File: src/rtl/slt_pipe_unit.sv
// Two-stage SLT/SLTU/SLTI/SLTIU unit with valid/ready on both sides and tag pass-through.
// Optional true-result counter is compiled in with `define SLT_STATS_EN.
module slt_pipe_unit #(
    parameter int WIDTH     = 16,
    parameter int IMM_WIDTH = 16,
    parameter int TAG_WIDTH = 5,
    parameter int CNT_WIDTH = 16
) (
    input  logic                 clk,
    input  logic                 rst_n,
    input  logic                 in_valid,
    output logic                 in_ready,
    input  logic [1:0]           op,
    input  logic [WIDTH-1:0]     rs,
    input  logic [WIDTH-1:0]     rt,
    input  logic [IMM_WIDTH-1:0] imm,
    input  logic [TAG_WIDTH-1:0] tag_in,
    output logic                 out_valid,
    input  logic                 out_ready,
    output logic [WIDTH-1:0]     result,
    output logic [TAG_WIDTH-1:0] tag_out
`ifdef SLT_STATS_EN
    ,
    input  logic                 cnt_clr,
    output logic [CNT_WIDTH-1:0] true_count
`endif
);

    if (WIDTH < 2 || IMM_WIDTH < 1 || IMM_WIDTH > WIDTH || TAG_WIDTH < 1 || CNT_WIDTH < 1) begin : g_bad_params
        $error("slt_pipe_unit: illegal parameter combination");
    end

    function automatic logic signed [WIDTH-1:0] sign_ext(input logic [IMM_WIDTH-1:0] v);
        return WIDTH'($signed(v));
    endfunction

    function automatic logic less_than(input logic signed [WIDTH-1:0] a,
                                       input logic signed [WIDTH-1:0] b,
                                       input logic sgn);
        return sgn ? (a < b) : ($unsigned(a) < $unsigned(b));
    endfunction

    logic                    vld_p1;
    logic signed [WIDTH-1:0] a_p1;
    logic signed [WIDTH-1:0] b_p1;
    logic                    signed_p1;
    logic [TAG_WIDTH-1:0]    tag_p1;
    logic                    lt_p2;
    logic                    s2_free;
    logic                    s1_advance;
    logic                    accept;

    assign s2_free    = !out_valid || out_ready;
    assign s1_advance = vld_p1 && s2_free;
    assign in_ready   = !vld_p1 || s1_advance;
    assign accept     = in_valid && in_ready;

    // Stage 1: capture operands; B is chosen and sign-extended here so stage 2 only compares
    always_ff @(posedge clk) begin
        if (accept) begin
            a_p1      <= $signed(rs);
            b_p1      <= op[1] ? sign_ext(imm) : $signed(rt);
            signed_p1 <= ~op[0];
            tag_p1    <= tag_in;
        end
    end

    always_ff @(posedge clk or negedge rst_n) begin
        if (!rst_n) begin
            vld_p1 <= 1'b0;
        end else if (accept) begin
            vld_p1 <= 1'b1;
        end else if (s1_advance) begin
            vld_p1 <= 1'b0;
        end
    end

    // Stage 2: compare; holds while the consumer stalls
    always_ff @(posedge clk or negedge rst_n) begin
        if (!rst_n) begin
            out_valid <= 1'b0;
            lt_p2     <= 1'b0;
            tag_out   <= '0;
        end else begin
            if (s2_free) begin
                out_valid <= vld_p1;
            end
            if (s1_advance) begin
                lt_p2   <= less_than(a_p1, b_p1, signed_p1);
                tag_out <= tag_p1;
            end
        end
    end

    assign result = {{(WIDTH-1){1'b0}}, lt_p2};

`ifdef SLT_STATS_EN
    always_ff @(posedge clk or negedge rst_n) begin
        if (!rst_n) begin
            true_count <= '0;
        end else if (cnt_clr) begin
            true_count <= '0;
        end else if (out_valid && out_ready && lt_p2 && !(&true_count)) begin
            true_count <= true_count + 1'b1;
        end
    end
`endif

endmodule

File: config.mk
export PLATFORM = asap7
export DESIGN_NAME = slt_pipe_unit
export DESIGN_NICKNAME = d
export VERILOG_FILES = /design/src/rtl/slt_pipe_unit.sv
export SDC_FILE = /design/constraint.sdc
export NUM_CORES = 1
export LEC_CHECK = 0
export BUFFER_PORTS_ARGS = -buffer_cell BUFx2_ASAP7_75t_R
export CELL_PAD_IN_SITES_DETAIL_PLACEMENT = 0
export CELL_PAD_IN_SITES_GLOBAL_PLACEMENT = 2
export CORE_MARGIN = 1
export CORE_UTILIZATION = 32
export CORNER = BC
export DETAILED_ROUTE_END_ITERATION = 7
export GPL_TIMING_DRIVEN = 0
export HOLD_SLACK_MARGIN = 12.0
export PLACE_DENSITY_LB_ADDON = 0.1
export SETUP_SLACK_MARGIN = 5.0
export SYNTH_ARGS = -nofsm -noshare
export SYNTH_HDL_FRONTEND = slang
export SYNTH_SLANG_ARGS = --single-unit
File: constraint.sdc
# times in ps, capacitances in fF
create_clock -name clk -period 200 [get_ports clk]
set_input_delay 40 -clock clk [delete_from_list [all_inputs] [get_ports clk]]
set_output_delay 40 -clock clk [all_outputs]
set_load 5 [all_outputs]
==> results of run 1 <==
==> placed cells by master (no fill, tap or decap), drive strengths merged, types with 2 or more instances in the layout <==
master	count
OA221	2
XOR2	7
TIEHI	8
NOR2	13
DFFHQN	38
AOI221	2
OA21	7
OR5	2
NAND2	23
OR2	2
AOI21	18
AND3	11
XNOR2	3
OAI21	2
DFFASRHQN	8
OR3	2
OA211	22
BUF	123
AO22	5
TIELO	15
INV	44
AO21	23
==> registers in the layout, summed over array words and instances, names as in the netlist <==
| register | count |
|---|---|
| a_p1 | 16 |
| b_p1 | 16 |
| tag_out | 5 |
| tag_p1 | 5 |
| lt_p2 | 1 |
| out_valid | 1 |
| signed_p1 | 1 |
| vld_p1 | 1 |
==> final timing paths <==
| check | endpoint | cells past startpoint | slack [ps] |
|---|---|---|---|
| worst max-delay path | in_ready | 3 | 9 |
| worst min-delay path | out_valid | 3 | 16 |
| worst max register to register | tag_p1[3] | 7 | 12 |
| worst min register to register | b_p1[1] | 1 | 37 |
| max in group asynchronous | vld_p1 | 4 | 160 |
| min in group asynchronous | tag_out[1] | 4 | 25 |
==> worst max-delay path, delay by kind of cell, from the launching register on <==
family / cells / cell delay [ps]
DFF: 1 / 48
and+or+nand+nor: 1 / 30
buffers and inverters: 2 / 31
==> layout make-up <==
class | instances | share of cell area
well taps | 76 | 0.0491
repair buffers | 87 | 0.144
inverters | 44 | 0.0429
flip-flops and latches | 46 | 0.313
clock buffers | 8 | 0.0187
multi-input cells | 150 | 0.363
tie cells | 23 | 0.0223
plain buffers | 28 | 0.0475
==> layer usage <==
layer	routed length (um)	GRT usage	up-vias
M1	-	-	1082
M2	284	0.127	1266
M3	313	0.111	107
M4	58	0.0258	42
M5	39	0.0226	0
M6	0	0	0
M7	0	0	-
==> where the power goes <==
group / internal (W) / leakage, nW / switching, W / total [W]
Clock: 0.0000968 / 0.641 / 0.000109 / 0.000206
Sequential: 0.000415 / 6.73 / 0.0000517 / 0.000467
Combinational: 0.000167 / 17.5 / 0.000148 / 0.000315
==> metrics by stage <==
stage	power (W)	cell area, sq um	hold slack [ps]
2_1_floorplan	0.000717	35.5	23.1
3_3_place_gp	0.000781	42.5	36.0
3_5_place_dp	0.000783	42.5	36.3
4_1_cts	0.000993	44.8	13.1
5_1_grt	0.00103	45.2	15.1
6_report	0.000987	45.2	16.4
==> cells by family (layout without fill, tap and decap cells) <==
| kind of cell | Yosys count | after routing |
|---|---|---|
| AO/OA/AOI/OAI | 84 | 84 |
| AND/OR/NAND/NOR | 55 | 55 |
| other | 2 | 23 |
| adder cells (fa/ha/maj) | 1 | 1 |
| XOR/XNOR | 10 | 10 |
| buffers and inverters | 72 | 167 |
| flip-flops | 46 | 46 |
==> what timing repair did <==
action	CTS	global route
pin swaps	1	1
hold endpoints to repair	20	3
setup buffers	3	3
setup endpoints to repair	1	1
cloned	0	0
resized for setup	5	2
hold buffers	14	1
==> impl_results.md, run 1 <==
- Result of the run: complete, no violations
- Final sum of negative setup slack: 0 ps
- Number of synthesized register bits: 46
- Drt first-iter violations: 34
- CP cell instances: OR3x2, BUFx6f, BUFx6f
- Cells after DPL: 433
- DRT antenna net count: 0
- Dominant synthesized flop cell: DFFHQNx1
- Final cell count without fillers: 462
- Number of H-tree levels: 2
- Mean instance size in the synthesized netlist: 0.128 sq um
- Most common cell in the synthesized netlist: INVx1
- First drt pass iteration count: 3
- Via count: 2,497
- Number of design rule violations left after detail routing: 0
- PD cells: 21,900 mW/mm^2
- Shortest clock period the worst path allows after layout: 191 ps
- Adder-cell share of the synthesized area: 0.00379
- Unrepaired setup endpoints after global routing: true
- Area enclosed by the die boundary: 154 sq um
- Max_slew headroom: 0.850
- Number of ports placed on the die boundary: 82
- Max-cap violations: 0
- Final worst-path setup slack: 8.91 ps
- Main area contributors after synthesis: DFFHQNx1 32%, DFFASRHQNx1 8.8%, OA211x2 7.4%
- Compound-cell area share of the yosys netlist: 0.280
- Worst Setup Slack post-DPL: 6.71 ps
- Critical path startpoint category: register
- Signal arrival time at the worst endpoint: 151 ps
- Buffer levels on the longest clock path: 2
- Clock latency of the later-clocked register in the worst-skew pair: 41 ps
- Clock-pin slew reported for the worst setup and hold paths after clock tree synthesis: 29 ps
- Crit path max-delay cell type: DFFASRHQNx1
- Wire length per cell: 1.51 um
- Horizontal die dimension: 12.4 um
- Startpoint of the worst hold path: out_ready
- CTS Root Cell: BUFx2
- Type of the most critical hold path: in2reg
- Hold violation total from the final report: 0
- Ratio of cells with drive above 1 in the final layout: 0.433
- Final WL: 697 um
- Main combinational cell family by area after synthesis: compound AO/OA/AOI/OAI gates
- Via count of the first global-routing pass: 2,585
- Placeable Area: 106 sq um
- Cell type contributing the most total cell area after synthesis: DFFHQNx1
- Highest ir drop seen on vdd: 0.00567 V
- Area overhead of the layout relative to synthesis: 30.6%
- Number of distinct library cells after synthesis: 31
- Synth warnings: 1
- Total number of placement rows: 38
- Number of instances in the synthesized netlist: 270
- Worst EP required: 160 ps
- Post-DP HPWL: 576 um
- Port Buffers: 66
- Clock sinks: 46
- Fraction of registers with async set/reset: 0.174
- GRT Overall Usage: 0.0581
- Effective utilization at floorplan: 0.325
- Element type at the critical path end: output pin
- Post-synth top area share: 0.320
- Area taken by multi-input logic gates: 16.4 sq um
- Final global-route overflow total: 0
- Biggest cell delay along the critical path: 48 ps
- Diode insertion count for antenna repair: 0
- Final core utilization: 0.424
- Top cell types by occurrence after synthesis: 43 x INVx1, 38 x DFFHQNx1, 26 x BUFx2
- Xor-xnor portion of the synthesized cell area: 0.0481
- Launch point of the worst reg-to-reg path: out_valid
- Post-synthesis sequential area ratio: 0.408
- Final Slew Violations: 0
- Maximum clock skew at final layout: 3.65 ps
- Worst Path Class, Setup: reg2out
- Leak Pwr: 24.9 nW
- Count of final setup violators: 0
- First-pass GRT wire length: 1.14 mm
- Highest fanout seen on the critical path: 7
- Register area: 14.1 sq um
- Maximum number of pins on one net before global-route repair: 14
- Filler Cell Count: 616
- Cell mode on critical path: BUFx6f
- Detailed-route vias per instance: 5.40
- Post-Synthesis Cell Area: 34.6 sq um
- Worst setup path startpoint: out_valid
- Post-layout nets: 444
- Post-synthesis share of cell area spent on and, or, nand and nor gates: 0.141
- Total clock buffers created by CTS: 5
- Actual transition at the worst max-transition pin: 47.9 ps
- RD Place Congestion: 0.520
- Fraction of the cycle the final worst path needs: 0.955
- Die Span Y: 12.4 um
- Achievable frequency: 5230 MHz
- TritonCTS clock tree: built
(Power assumes the default switching activity.)
==> run 2, diff against run 1 <==
- CORE_ASPECT_RATIO: default -> 1.5
==> impl_results.md, run 2 (synthesis gave the netlist of run 1 again) <==
- Result of the run: complete, no violations (unchanged)
- Clock latency of the later-clocked register in the worst-skew pair: 43 ps (was 41 ps)
- Commonest non-fill, non-tap cell in the layout: BUFx2 (unchanged)
- Ratio of cells with drive above 1 in the final layout: 0.428 (was 0.433)
- Drt first-iter violations: 50 (was 34)
- Worst Path Class, Setup: reg2reg (was reg2out)
- Max-cap violations: 0 (unchanged)
- Final WL: 710 um (was 697 um)
- Number of ports placed on the die boundary: 82 (unchanged)
- Post-DP HPWL: 588 um (was 576 um)
- Port Buffers: 66 (unchanged)
- Maximum number of pins on one net before global-route repair: 15 (was 14)
- Clock-pin slew reported for the worst setup and hold paths after clock tree synthesis: 20 ps (was 29 ps)
- Via count: 2,502 (was 2,497)
- DRT antenna net count: 0 (unchanged)
- Effective utilization at floorplan: 0.331 (was 0.325)
- Clock sinks: 46 (unchanged)
- Number of H-tree levels: 2 (unchanged)
- Final instance area: 45.5 sq um (was 45.2 sq um)
- Top flop regs: a_p1: 16 flops, b_p1: 16 flops (unchanged)
- Signal arrival time at the worst endpoint: 228 ps (was 151 ps)
- Highest fanout seen on the critical path: 5 (was 7)
- Unrepaired setup endpoints after global routing: false (was true)
- Wire length per cell: 1.49 um (was 1.51 um)
- Type of the most critical hold path: in2async (was in2reg)
- Final Slew Violations: 0 (unchanged)
- Placeable Area: 105 sq um (was 106 sq um)
- PD cells: 22,500 mW/mm^2 (was 21,900 mW/mm^2)
- Actual transition at the worst max-transition pin: 48.4 ps (was 47.9 ps)
- Leak Pwr: 24.8 nW (was 24.9 nW)
- Post-layout nets: 441 (was 444)
- Highest-count cells in the layout ignoring fill and taps: 105 x BUFx2, 43 x INVx1, 38 x DFFHQNx1, 23 x NAND2x1, 23 x AO21x1 (was 111 x BUFx2, 43 x INVx1, 38 x DFFHQNx1, 23 x NAND2x1, 23 x AO21x1)
- Buffer levels on the longest clock path: 2 (unchanged)
- Number of design rule violations left after detail routing: 0 (unchanged)
- Highest ir drop seen on vdd: 0.00643 V (was 0.00567 V)
- Fraction of the cycle the final worst path needs: 0.930 (was 0.955)
- Hold violation total from the final report: 0 (unchanged)
- Critical path startpoint category: register (unchanged)
- Achievable frequency: 5380 MHz (was 5230 MHz)
- Via count of the first global-routing pass: 2,561 (was 2,585)
- GRT Overall Usage: 0.0588 (was 0.0581)
- Area enclosed by the die boundary: 155 sq um (was 154 sq um)
- Max_slew headroom: 0.849 (was 0.850)
- Die Span Y: 14.7 um (was 12.4 um)
- Shortest clock period the worst path allows after layout: 186 ps (was 191 ps)
- Diode insertion count for antenna repair: 0 (unchanged)
- Count of final setup violators: 0 (unchanged)
- Horizontal die dimension: 10.5 um (was 12.4 um)
- Total number of placement rows: 46 (was 38)
- Total clock buffers created by CTS: 5 (unchanged)
- Final sum of negative setup slack: 0 ps (unchanged)
- Detailed-route vias per instance: 5.27 (was 5.40)
- Worst EP required: 242 ps (was 160 ps)
- Element type at the critical path end: register (was output pin)
- Final global-route overflow total: 0 (unchanged)
- Area overhead of the layout relative to synthesis: 31.6% (was 30.6%)
- TritonCTS clock tree: built (unchanged)
- CTS Root Cell: BUFx4 (was BUFx2)
- RD Place Congestion: 0.560 (was 0.520)
- First drt pass iteration count: 3 (unchanged)
- First-pass GRT wire length: 1.14 mm (about the same)
- Placement-stage cell area: 43.0 sq um (was 42.5 sq um)
- Maximum clock skew at final layout: 2.51 ps (was 3.65 ps)
run 2: cell count changes in the layout (fill, tap and decap cells not counted):
cell,change
BUFx12,+1
BUFx3,-2
BUFx4,+5
BUFx2,-6
INVx3,+1
BUFx8,-1
BUFx6f,-1
run 2: stage by stage:
| step | cells | hold WS [ps] | worst slack (ps) | power (W) | utilization |
|---|---|---|---|---|---|
| floorplan | 291 | 23.1 | 23.4 | 0.000717 | - |
| detailed placement | 449 | 36.3 | 7.78 | 0.000782 | 0.411 |
| CTS | 475 | 12.9 | 12.6 | 0.00103 | 0.435 |
| global route | 475 | 12.4 | 7.75 | 0.00106 | 0.435 |
| finish | 475 | 13.6 | 14.0 | 0.00103 | 0.435 |
| global placement | 449 | 35.9 | 7.90 | 0.000781 | 0.411 |
run 2: per-layer routing:
layer	up-vias	track usage	wire length (um)
M1	1075	-	-
M2	1281	0.109	259
M3	101	0.120	343
M4	45	0.0264	55
M5	0	0.0328	52
M6	0	0	0
M7	-	0	0
run 2: path summary, 6_finish.rpt:
check / slack [ps] / to / cells after the start / startpoint
worst min register to register: 36 / b_p1[0] / 1 / b_p1[0]
max in group asynchronous: 174 / out_valid / 3 / rst_n
worst max register to register: 14 / lt_p2 / 6 / b_p1[15]
min in group clk: 14 / out_valid / 3 / out_ready
worst min-delay path: 14 / tag_out[3] / 3 / rst_n
worst max-delay path: 14 / lt_p2 / 6 / b_p1[15]
run 2: critical path, stage by stage, from the launching register on:
cell and delay (ps):
DFFHQNx1 54, XNOR2x1 25, INVx2 6, OR4x1 29
OR5x1 30, AO21x1 17, OA211x2 22
run 2: layout make-up:
cell class	count	area, sq um
clock inverter	1	0.0729
inverter	44	1.94
tie	23	1.01
clock buffer	7	0.977
timing repair buffer	85	6.33
multi-input combinational	150	16.4
buffer	27	2.00
sequential	46	14.1
tap	92	2.68
fill	631	59.1
run 2: report_power, final:
group / switching, W / internal, W
Sequential: 0.0000516 / 0.000415
Clock: 0.000117 / 0.000130
Combinational: 0.000148 / 0.000164
Total: 0.000316 / 0.000709
run 2: timing repair:
item                                    in CTS  in global routing
resized for setup                            1                  0
hold endpoints to repair                    20                  0
endpoints found under the setup margin       1                  0
setup buffers                                5                  0
hold buffers                                14                  0
==> run 3, diff against run 2 <==
- REMOVE_ABC_BUFFERS: default -> 1
==> impl_results.md, run 3 (synthesis gave the netlist of run 1 again) <==
- Result of the run: complete, no violations (unchanged)
- Leak Pwr: 23.1 nW (was 24.8 nW)
- Drt first-iter violations: 38 (was 50)
- Highest-count cells in the layout ignoring fill and taps: 81 x BUFx2, 43 x INVx1, 38 x DFFHQNx1, 23 x NAND2x1, 23 x AO21x1 (was 105 x BUFx2, 43 x INVx1, 38 x DFFHQNx1, 23 x NAND2x1, 23 x AO21x1)
- Actual transition at the worst max-transition pin: 109 ps (was 48.4 ps)
- Diode insertion count for antenna repair: 0 (unchanged)
- Number of H-tree levels: 2 (unchanged)
- Element type at the critical path end: register (unchanged)
- Worst Setup Slack post-DPL: -62.2 ps (was 7.78 ps)
- Shortest clock period the worst path allows after layout: 192 ps (was 186 ps)
- First-pass GRT wire length: 1.09 mm (was 1.14 mm)
- RD Place Congestion: 0.526 (was 0.560)
- Critical path startpoint category: register (unchanged)
- CTS Root Cell: BUFx4 (unchanged)
- Post-layout nets: 415 (was 441)
- Effective utilization at floorplan: 0.331 (unchanged)
- Buffer levels on the longest clock path: 2 (unchanged)
- Worst Path Class, Setup: reg2reg (unchanged)
- Via count of the first global-routing pass: 2,587 (was 2,561)
- Clock latency of the later-clocked register in the worst-skew pair: 42 ps (was 43 ps)
- GRT Overall Usage: 0.0566 (was 0.0588)
- Count of final setup violators: 0 (unchanged)
- Hold violation total from the final report: 0 (unchanged)
- Max-cap violations: 0 (unchanged)
- Max_slew headroom: 0.660 (was 0.849)
- Commonest non-fill, non-tap cell in the layout: BUFx2 (unchanged)
- Clock-pin slew reported for the worst setup and hold paths after clock tree synthesis: 18 ps (was 20 ps)
- Ratio of cells with drive above 1 in the final layout: 0.388 (was 0.428)
- Final cell count without fillers: 448 (was 475)
- Unrepaired setup endpoints after global routing: true (was false)
- Highest fanout seen on the critical path: 38 (was 5)
- Wire length per cell: 1.52 um (was 1.49 um)
- PD cells: 21,700 mW/mm^2 (was 22,500 mW/mm^2)
- First drt pass iteration count: 2 (was 3)
- Minimum setup slack among reg-to-reg paths: 8 ps (was 14 ps)
- Number of ports placed on the die boundary: 82 (unchanged)
- Die Span Y: 14.7 um (unchanged)
- Final worst-path setup slack: 8.28 ps (was 14.0 ps)
- Placeable Area: 105 sq um (unchanged)
- Highest ir drop seen on vdd: 0.00470 V (was 0.00643 V)
- Type of the most critical hold path: in2async (unchanged)
- Worst EP required: 230 ps (was 242 ps)
- Launch point of the worst reg-to-reg path: out_valid (was b_p1[15])
- Horizontal die dimension: 10.5 um (unchanged)
- Area enclosed by the die boundary: 155 sq um (unchanged)
- Post-DP HPWL: 501 um (was 588 um)
- Final global-route overflow total: 0 (unchanged)
- Final WL: 679 um (was 710 um)
- Total clock buffers created by CTS: 5 (unchanged)
- Via count: 2,390 (was 2,502)
- Number of cell instances on the worst register-to-register path: 4 (was 6)
- WHS: 15.1 ps (was 13.6 ps)
- Port Buffers: 66 (unchanged)
- Maximum number of pins on one net before global-route repair: 39 (was 15)
- Top flop regs: a_p1: 16 flops, b_p1: 16 flops (unchanged)
- TritonCTS clock tree: built (unchanged)
- Fraction of the cycle the final worst path needs: 0.959 (was 0.930)
- Total number of placement rows: 46 (unchanged)
- Final core utilization: 0.415 (was 0.435)
- RR Endpoint: b_p1[10] (was lt_p2)
- Final sum of negative setup slack: 0 ps (unchanged)
- Area overhead of the layout relative to synthesis: 25.5% (was 31.6%)
- Achievable frequency: 5220 MHz (was 5380 MHz)
- Cells after DPL: 421 (was 449)
- Final Slew Violations: 0 (unchanged)
- Maximum clock skew at final layout: 1.92 ps (was 2.51 ps)
- Detailed-route vias per instance: 5.33 (was 5.27)
- Clock sinks: 46 (unchanged)
- DRT antenna net count: 0 (unchanged)
- Signal arrival time at the worst endpoint: 221 ps (was 228 ps)
- Number of design rule violations left after detail routing: 0 (unchanged)
## run 3: worst max-delay path, cell delays in order, from the launching register on
cell and delay, ps:
DFFASRHQNx1 53, OR3x2 36, AND2x6 30, OA211x2 40
AOI21x1 9
## run 3: area by class of cell
class | instances | area [sq um]
clock buffer | 7 | 0.656
fill | 630 | 61.2
inverter | 44 | 1.94
multi-input combinational | 151 | 16.7
sequential | 46 | 14.1
tap | 92 | 2.68
tie | 23 | 1.01
timing repair buffer | 85 | 6.34
## run 3: power by group
group / switching [W] / internal, W
clock network: 0.000105 / 0.0000731
logic: 0.000144 / 0.000154
registers: 0.0000521 / 0.000416
## run 3: worst max path at each step
stage / from / end / slack (ps)
finish: out_valid / b_p1[10] / 8
global placement: out_ready / a_p1[7] / -62
detailed placement: out_ready / a_p1[6] / -62
CTS: out_valid / lt_p2 / 6
global route: out_valid / in_ready / 3
floorplan: out_valid / a_p1[12] / -44
## run 3: what timing repair did
item	in CTS	in global routing
gates cloned	0	1
endpoints found under the setup margin	40	12
setup buffers	5	0
hold endpoints to repair	20	0
resized for setup	4	4
pin swaps	1	2
hold buffers	14	0
## run 3: per-stage QoR
stage               power [W]  instance area, sq um
floorplan            0.000697                  33.4
global placement     0.000765                  40.9
detailed placement   0.000767                  40.9
CTS                  0.000952                  43.2
global route         0.000983                  43.4
finish               0.000944                  43.4
## run 3: routing by layer
| layer | wire length, um | global-route usage | vias to the layer above | part of all wire |
|---|---|---|---|---|
| M7 | 0 | 0 | - | 0 |
| M3 | 334 | 0.118 | 101 | 0.49 |
| M2 | 241 | 0.102 | 1221 | 0.35 |
| M4 | 46 | 0.0222 | 46 | 0.068 |
| M6 | 0 | 0 | 0 | 0 |
| M1 | - | - | 1022 | - |
| M5 | 56 | 0.0342 | 0 | 0.082 |
